==> src/rtl/sos_win_pkg.sv <==
// Shared constants for the 3x3 sum-of-squares window cache.
// Tap slice indices (row-major, NW oldest row/column) and counter width helper.
package sos_win_pkg;

  localparam int TAP_NW = 0;
  localparam int TAP_N  = 1;
  localparam int TAP_NE = 2;
  localparam int TAP_W  = 3;
  localparam int TAP_C  = 4;
  localparam int TAP_E  = 5;
  localparam int TAP_SW = 6;
  localparam int TAP_S  = 7;
  localparam int TAP_SE = 8;

  // Width of a counter covering 0..n-1, never below one bit.
  function automatic int pos_w(input int n);
    return (n < 2) ? 1 : $clog2(n);
  endfunction

endpackage

==> src/rtl/sos_line_buf.sv <==
// One-row line buffer: COLS x DATA_W distributed RAM, shared address.
// Ports: clk, we, addr (column), wdata; rdata is an asynchronous read.
module sos_line_buf
  import sos_win_pkg::*;
#(
  parameter int DATA_W = 35,
  parameter int COLS   = 34
) (
  input  logic                     clk,
  input  logic                     we,
  input  logic [pos_w(COLS)-1:0]   addr,
  input  logic [DATA_W-1:0]        wdata,
  output logic [DATA_W-1:0]        rdata
);

  logic [DATA_W-1:0] mem [COLS];

  // Read-before-write: rdata shows the old word during the write cycle.
  assign rdata = mem[addr];

  always_ff @(posedge clk) begin
    if (we) begin
      mem[addr] <= wdata;
    end
  end

endmodule

==> src/rtl/sos_window_cache.sv <==
// 3x3 sliding window over a raster stream of per-cell sum-of-squares values.
// Ports: aclk, arest_n (sync, active-low), sos_valid/sos_sof/sum_of_squares in;
// window_valid, win_data (9 taps), frame_done, frame_err out;
// win_row/win_col centre position only when SOS_WIN_POS_EN is defined.
module sos_window_cache
  import sos_win_pkg::*;
#(
  parameter int DATA_W = 35,
  parameter int COLS   = 34,
  parameter int ROWS   = 34,
  parameter int DELAY  = 1
) (
  input  logic                     aclk,
  input  logic                     arest_n,
  input  logic                     sos_valid,
  input  logic                     sos_sof,
  input  logic [DATA_W-1:0]        sum_of_squares,
  output logic                     window_valid,
  output logic [9*DATA_W-1:0]      win_data,
  output logic                     frame_done,
`ifdef SOS_WIN_POS_EN
  output logic [pos_w(ROWS)-1:0]   win_row,
  output logic [pos_w(COLS)-1:0]   win_col,
`endif
  output logic                     frame_err
);

  localparam int CW = pos_w(COLS);
  localparam int RW = pos_w(ROWS);

  // DELAY only shapes simulation timing; registers here use none.
  if (DELAY < 0) begin : g_delay_chk
    $error("DELAY must be non-negative");
  end

  logic [CW-1:0]     col;
  logic [RW-1:0]     row;
  logic [CW-1:0]     cur_col;
  logic [RW-1:0]     cur_row;
  logic              sof_hit;
  logic              col_last;
  logic              row_last;
  logic              win_hit;
  logic [DATA_W-1:0] lb1_rd;
  logic [DATA_W-1:0] lb2_rd;
  logic [DATA_W-1:0] top [3];
  logic [DATA_W-1:0] mid [3];
  logic [DATA_W-1:0] bot [3];

  assign sof_hit = sos_valid & sos_sof;

  // Start-of-frame overrides the tracked position for this sample.
  always_comb begin
    cur_col = col;
    cur_row = row;
    if (sof_hit) begin
      cur_col = '0;
      cur_row = '0;
    end
  end

  assign col_last = (cur_col == CW'(COLS - 1));
  assign row_last = (cur_row == RW'(ROWS - 1));

  // Sample (r+1,c+1) completes the window centred on (r,c).
  assign win_hit = sos_valid
                 && (cur_row >= RW'(2))
                 && (cur_col >= CW'(2));

  sos_line_buf #(
    .DATA_W (DATA_W),
    .COLS   (COLS)
  ) u_lb1 (
    .clk   (aclk),
    .we    (sos_valid),
    .addr  (cur_col),
    .wdata (sum_of_squares),
    .rdata (lb1_rd)
  );

  sos_line_buf #(
    .DATA_W (DATA_W),
    .COLS   (COLS)
  ) u_lb2 (
    .clk   (aclk),
    .we    (sos_valid),
    .addr  (cur_col),
    .wdata (lb1_rd),
    .rdata (lb2_rd)
  );

  always_ff @(posedge aclk) begin
    if (!arest_n) begin
      col          <= '0;
      row          <= '0;
      window_valid <= 1'b0;
      frame_done   <= 1'b0;
      frame_err    <= 1'b0;
      for (int i = 0; i < 3; i++) begin
        top[i] <= '0;
        mid[i] <= '0;
        bot[i] <= '0;
      end
`ifdef SOS_WIN_POS_EN
      win_row      <= '0;
      win_col      <= '0;
`endif
    end else begin
      window_valid <= win_hit;
      frame_done   <= win_hit & row_last & col_last;
      if (sof_hit && (row != '0 || col != '0)) begin
        frame_err <= 1'b1;
      end
      if (sos_valid) begin
        if (col_last) begin
          col <= '0;
          row <= row_last ? '0 : cur_row + 1'b1;
        end else begin
          col <= cur_col + 1'b1;
          row <= cur_row;
        end
        // Index 0 is the oldest column (dc=-1), index 2 the newest.
        top[0] <= top[1];
        top[1] <= top[2];
        top[2] <= lb2_rd;
        mid[0] <= mid[1];
        mid[1] <= mid[2];
        mid[2] <= lb1_rd;
        bot[0] <= bot[1];
        bot[1] <= bot[2];
        bot[2] <= sum_of_squares;
      end
`ifdef SOS_WIN_POS_EN
      if (win_hit) begin
        win_row <= cur_row - 1'b1;
        win_col <= cur_col - 1'b1;
      end
`endif
    end
  end

  assign win_data[TAP_NW*DATA_W +: DATA_W] = top[0];
  assign win_data[TAP_N *DATA_W +: DATA_W] = top[1];
  assign win_data[TAP_NE*DATA_W +: DATA_W] = top[2];
  assign win_data[TAP_W *DATA_W +: DATA_W] = mid[0];
  assign win_data[TAP_C *DATA_W +: DATA_W] = mid[1];
  assign win_data[TAP_E *DATA_W +: DATA_W] = mid[2];
  assign win_data[TAP_SW*DATA_W +: DATA_W] = bot[0];
  assign win_data[TAP_S *DATA_W +: DATA_W] = bot[1];
  assign win_data[TAP_SE*DATA_W +: DATA_W] = bot[2];

endmodule

==> config.mk <==
export PLATFORM = ihp-sg13g2
export DESIGN_NAME = sos_window_cache
export DESIGN_NICKNAME = d
export VERILOG_FILES = /design/src/rtl/sos_win_pkg.sv /design/src/rtl/sos_line_buf.sv /design/src/rtl/sos_window_cache.sv
export SDC_FILE = /design/constraint.sdc
export NUM_CORES = 2
export LEC_CHECK = 0
export BUFFER_PORTS_ARGS = -buffer_cell sg13g2_buf_2
export CORE_MARGIN = 20
export CORE_UTILIZATION = 50
export CTS_BUF_LIST = sg13g2_buf_16
export CTS_CLUSTER_SIZE = 4
export DETAILED_ROUTE_END_ITERATION = 8
export PLACE_DENSITY_LB_ADDON = 0.3
export RECOVER_POWER = 100
export SYNTH_ARGS = -nofsm -noshare
export SYNTH_HDL_FRONTEND = slang
export SYNTH_SLANG_ARGS = --single-unit
==> constraint.sdc <==
create_clock -name aclk -period 2.8 [get_ports aclk]
set_input_delay 0.84 -clock aclk [delete_from_list [all_inputs] [get_ports aclk]]
set_output_delay 0.84 -clock aclk [all_outputs]
set_load 0.005 [all_outputs]
After elaboration in Yosys (flattened, before gate mapping)
Memories as Yosys holds them, arrays and structs flattened.
Index checks and enable logic that the tools add are counted.

word-level totals
  memories = 5
  word-level logic and storage cells = 53
  output and inout port bits = 318
  ROM bits = 0
  bits in registers = 15
  RAM bits = 2695
  bits in latches = 0
  input port bits = 39

cells by class
  bitwise logic cells = 12
  order comparisons = 2
  shift-type cells = 0
  equality and inequality tests = 2
  add/subtract/negate cells = 2
  div/mod/pow operators = 0
  mux-type cells = 19
  multiply operators = 0
  reductions and logical operators = 6

memories
  name       words  width  read ports  clocked after memory_dff  wr ports  RTL line                source
  u_lb1.mem  34     35     1           0                         1         sos_line_buf.sv:16      logic [DATA_W-1:0] mem [COLS];
  u_lb2.mem  34     35     1           0                         1         sos_line_buf.sv:16
  bot        3      35     3           0                         3         sos_window_cache.sv:48  logic [DATA_W-1:0] bot [3];
  mid        3      35     3           0                         3         sos_window_cache.sv:47  logic [DATA_W-1:0] mid [3];
  top        3      35     3           0                         3         sos_window_cache.sv:46  logic [DATA_W-1:0] top [3];

operators by type and width
  kind                                                                count
  2-to-1 mux 35 bit                                                   9
  2-to-1 mux 6 bit                                                    5
  adder 6 x 1 -> 6 bit (second input constant)                        2
  == test 6 bit (second input constant)                               2
  greater-or-equal comparator 6 x 2 -> 1 bit (second input constant)  2
  nonzero test 6 bit                                                  2
  OR 1 bit                                                            9
  2-to-1 mux 1 bit                                                    5
  AND 1 bit                                                           3
  logical AND 1 bit                                                   3
  logical OR 1 bit                                                    1

Depth between registers and ports, before layout
  word-level depth = 7
  depth in mapped cells = 15

By module
From an unflattened synthesis, not the netlist that was laid out.

second synthesis, totals
  cells, all modules = 9559
  area total of the unflattened synthesis = 231116.3 µm²

modules (own cells, without submodules)
  module                 times used  seq. area each (µm²)  area each (µm²)  cells an instance
  sos_line_buf at u_lb2  1           58296.7               103225.6         4073
  sos_line_buf at u_lb1  1           58296.7               102358.6         3998
  sos_window_cache       1           16166.3               25532.1          1488

Worst setup path before layout
Ideal clock, no wire load.

  path kind = input to register
  start = input sos_sof
  end = memory mid[2][8], in the netlist mid[0][78]
  setup slack = 0.512 ns
  setup time = 0.119 ns
  stages on the path = 13
  required time = 2.681 ns
  arrival = 2.169 ns
  path buffers = 6
  path through = buf_8 and2_1 buf_8 nor2_1 buf_4 buf_16 mux2_1 a21o_1 a221oi_1 nand4_1 buf_4 buf_8 a21o_1

RTL lines
  element             RTL line                source
  start: declaration  sos_window_cache.sv:16  input logic sos_sof,
  end: declaration    sos_window_cache.sv:47

Worst setup path in the final report
  start = input sos_sof
  end = memory u_lb1.mem[24][17]

between the ends
  cells in the longest elaborated chain, start to end = 2

RTL lines
  element           RTL line                source
  AND 1 bit         sos_window_cache.sv:50  assign sof_hit = sos_valid & sos_sof;
  2-to-1 mux 6 bit  sos_window_cache.sv:56  if (sof_hit) begin
  end: declaration  sos_line_buf.sv:16

Every way passes these cells.

==> results.cfg <==
[clocking]
cts_tree = built
insertion_delay_ns = 0.51
clockRootBuffer = buf_16
cts_buffers = 823
cts_hold_buf = 0
cts-htree-levels = 7
cts_buffer_depth = 4
path_clk_slew_ns = 0.02
cts_num_sinks = 2710

[route]
vias = 105000
drc = 0
routed_wl_mm = 686
metal3_length_mm = 321
wl_per_cell_um = 42.3
ant_nets = 0
drt_iter0_drc = 8823
vias_per_cell = 6.47
wl_metal2_mm = 313
first_pass_iters = 5
dr_wl_metal4_mm = 46.9

[critical_path]
max_stage_delay_ns = 0.42
worstPathArrival_ns = 3.30
cp.required_ns = 3.18
critPathMaxFanout = 8
path_cells = buf_2 > and2_1 > buf_8 > buf_8 > buf_8 > nor3_1 > buf_1 > nand2_1 > buf_1 > nor2b_1 > buf_1 > buf_16 > buf_4 > mux2_1
critPathSlowestCell = buf_1
criticalPathCategory = input port to flop
cp-end-kind = flop
critPathLaunchType = input port
regToRegSetupSlack_ns = 0.02

[power]
seq_power_share = 0.439
switching_share = 0.171
power.switching_mw = 21.5
internal_power_mw = 104
p_comb_frac = 0.049
clockPowerShare = 0.512
leakagePower_nw = 12900
power.density_nw_per_um2 = 403
totalPowerFinal_mw = 125
peakVddDrop_uv = 12100

[placed_design]
dp_cells = 15300
port_buffers = 356
postPlaceCellArea_um2 = 273000
pre_cts_slack_ns = -0.621
dp_hpwl_mm = 519
gp_congestion = 0.544

[global_route]
antenna_found_initial = 9
grt_pass1_vias = 103000
grt_max_degree = 17
grt_overflow = 0
grt_usage = 0.159
grt_pass1_wl_mm = 947

[timing]
fin_hold_ws_ns = 0.278
setup_violations = 241
drv_fanout = 2
max_freq_mhz = 342
fin_skew_ns = 0.0196
setup_ws_ns = -0.121
relSlewSlack = 0.757
worst_pin_slew_ns = 0.609
setup_tns_ns = -8.87
slew_violations = 0
fin_crit_ns = 2.92
period_share = 1.04
final_hold_viol_count = 0

[die]
row_count = 181
io_pins = 357
coreArea_um2 = 472000
start_util = 0.505
die_w_um = 730
taps = 0
die-area_um2 = 533000
die_y_um = 730

[cells_and_area]
final_cell_mix = 2,710 x tiehi, 2,707 x dfrbpq_1, 2,114 x mux2_1
multi_input_area_um2 = 85700
fin_area_um2 = 311000
final_common_cell = tiehi
nFillCells = 20800
drive_gt1_frac = 0.127
layout.nets = 16200
ff_latch_area_um2 = 133000
stdcell_count = 16200
area_growth_pct = 30.8
final_core_util = 0.660

[job]
drv_cap = 0

[synth]
synthCells = 11200
syn_area_um2 = 238000
seq_area_frac_synth = 0.558
synth_seq_cells = 2710
syn_avg_cell_area_um2 = 21.3
yosys_warnings = 1
yosysUniqueCellTypes = 39
ys.flop_type = dfrbpq_1

[min_path]
min_path_type = flop to flop

[outcome]
violations = fanout limit, setup timing
status = finished with violations
[registers in the layout (all words and copies together) (netlist names)]
name	cells
window_valid	1
mid	105
u_lb2.mem	1190
col	6
frame_done	1
top	105
row	6
bot	105
u_lb1.mem	1190
frame_err	1
[timing repair]
item                       CTS  global route
pin swaps                    1             1
setup endpoints to repair  155           130
setup buffers                0             4
resized for setup            4             4
gates cloned                 0             0
hold endpoints to repair     0             0
[path summary, 6_finish.rpt]
kind | start | endpoint | depth (start not counted)
max reg2reg | col[0]$_SDFFE_PN0P_ | u_lb1.mem[24][17]$_DFFE_PP_ | 12
max | sos_sof | u_lb1.mem[24][17]$_DFFE_PP_ | 14
min reg2reg | u_lb2.mem[19][32]$_DFFE_PP_ | u_lb2.mem[19][32]$_DFFE_PP_ | 2
min | u_lb2.mem[19][32]$_DFFE_PP_ | u_lb2.mem[19][32]$_DFFE_PP_ | 2
[cells in the mapped netlist (2+ instances only)]
cell type     n  area share
dfrbpq_1   2710        0.56
mux2_1     2114        0.16
a21oi_1    1125       0.043
nand2_1    1048       0.032
nor2_1      640       0.020
o21ai_1     604       0.023
buf_8       385       0.038
a221oi_1    372       0.023
buf_4       366       0.022
a22oi_1     302       0.014
buf_1       253      0.0077
nand3_1     232      0.0088
and2_1      226      0.0086
buf_2       223      0.0085
or2_1       104      0.0040
a21o_1       89      0.0047
inv_1        58      0.0013
nand2b_1     46      0.0018
mux4_1       44      0.0070
nor3_1       38      0.0014
nor2b_1      34      0.0013
nand4_1      28      0.0013
buf_16       24      0.0046
and3_1       21      0.0011
nor4_1       19     0.00087
and4_1       16     0.00098
nand3b_1     10     0.00053
nor4_2       10     0.00091
nand2_2       8     0.00037
nor2_2        5     0.00023
or3_1         5     0.00027
nor3_2        3     0.00021
or4_1         3     0.00018
nor2b_2       2     0.00011
xor2_1        2     0.00012
[area by class of cell]
class | instances | share of cell area
inverter | 59 | 0.00105
clock inverter | 1 | 0.0000233
multi-input combinational | 7152 | 0.275
sequential | 2710 | 0.426
tie | 2710 | 0.0631
timing repair buffer | 2687 | 0.101
antenna | 4 | 0.0000699
clock buffer | 913 | 0.133
[critical path: cells and delay by family]
family | cells | cell delay, ns
buf+inv | 9 | 1.62
simple gates | 4 | 0.64
mux | 1 | 0.19
[routing by layer]
| metal | up-vias | GRT usage | part of all wire |
|---|---|---|---|
| Metal1 | 49300 | - | - |
| Metal2 | 50400 | 0.358 | 0.46 |
| Metal3 | 5166 | 0.272 | 0.47 |
| Metal4 | 177 | 0.0120 | 0.068 |
| Metal5 | - | 0.00302 | 0.0075 |
[power groups by stage]
| stage | registers [mW] | logic (mW) | clock network [mW] |
|---|---|---|---|
| after floorplan | 55.0 | 3.94 | 0 |
| after global placement | 55.3 | 5.88 | 0 |
| after detailed placement | 55.4 | 5.96 | 0 |
| after CTS | 55.0 | 6.02 | 63.8 |
| after global routing | 55.1 | 6.58 | 65.6 |
| final | 55.0 | 6.18 | 64.2 |
[cell families (layout without fill, tap and decap cells)]
family,after synthesis,count (layout),synth area share
DFF,2710,2710,0.558
and+or+nand+nor,2499,2499,0.0845
AOI/OAI and AO/OA,2492,2492,0.107
muxes,2158,2158,0.168
buffers and inverters,1310,3660,0.0826
xor gates and xnor gates,3,3,0.000183
other,1,2714,0.0000305
Note: power is estimated with default switching activity, not from simulation.
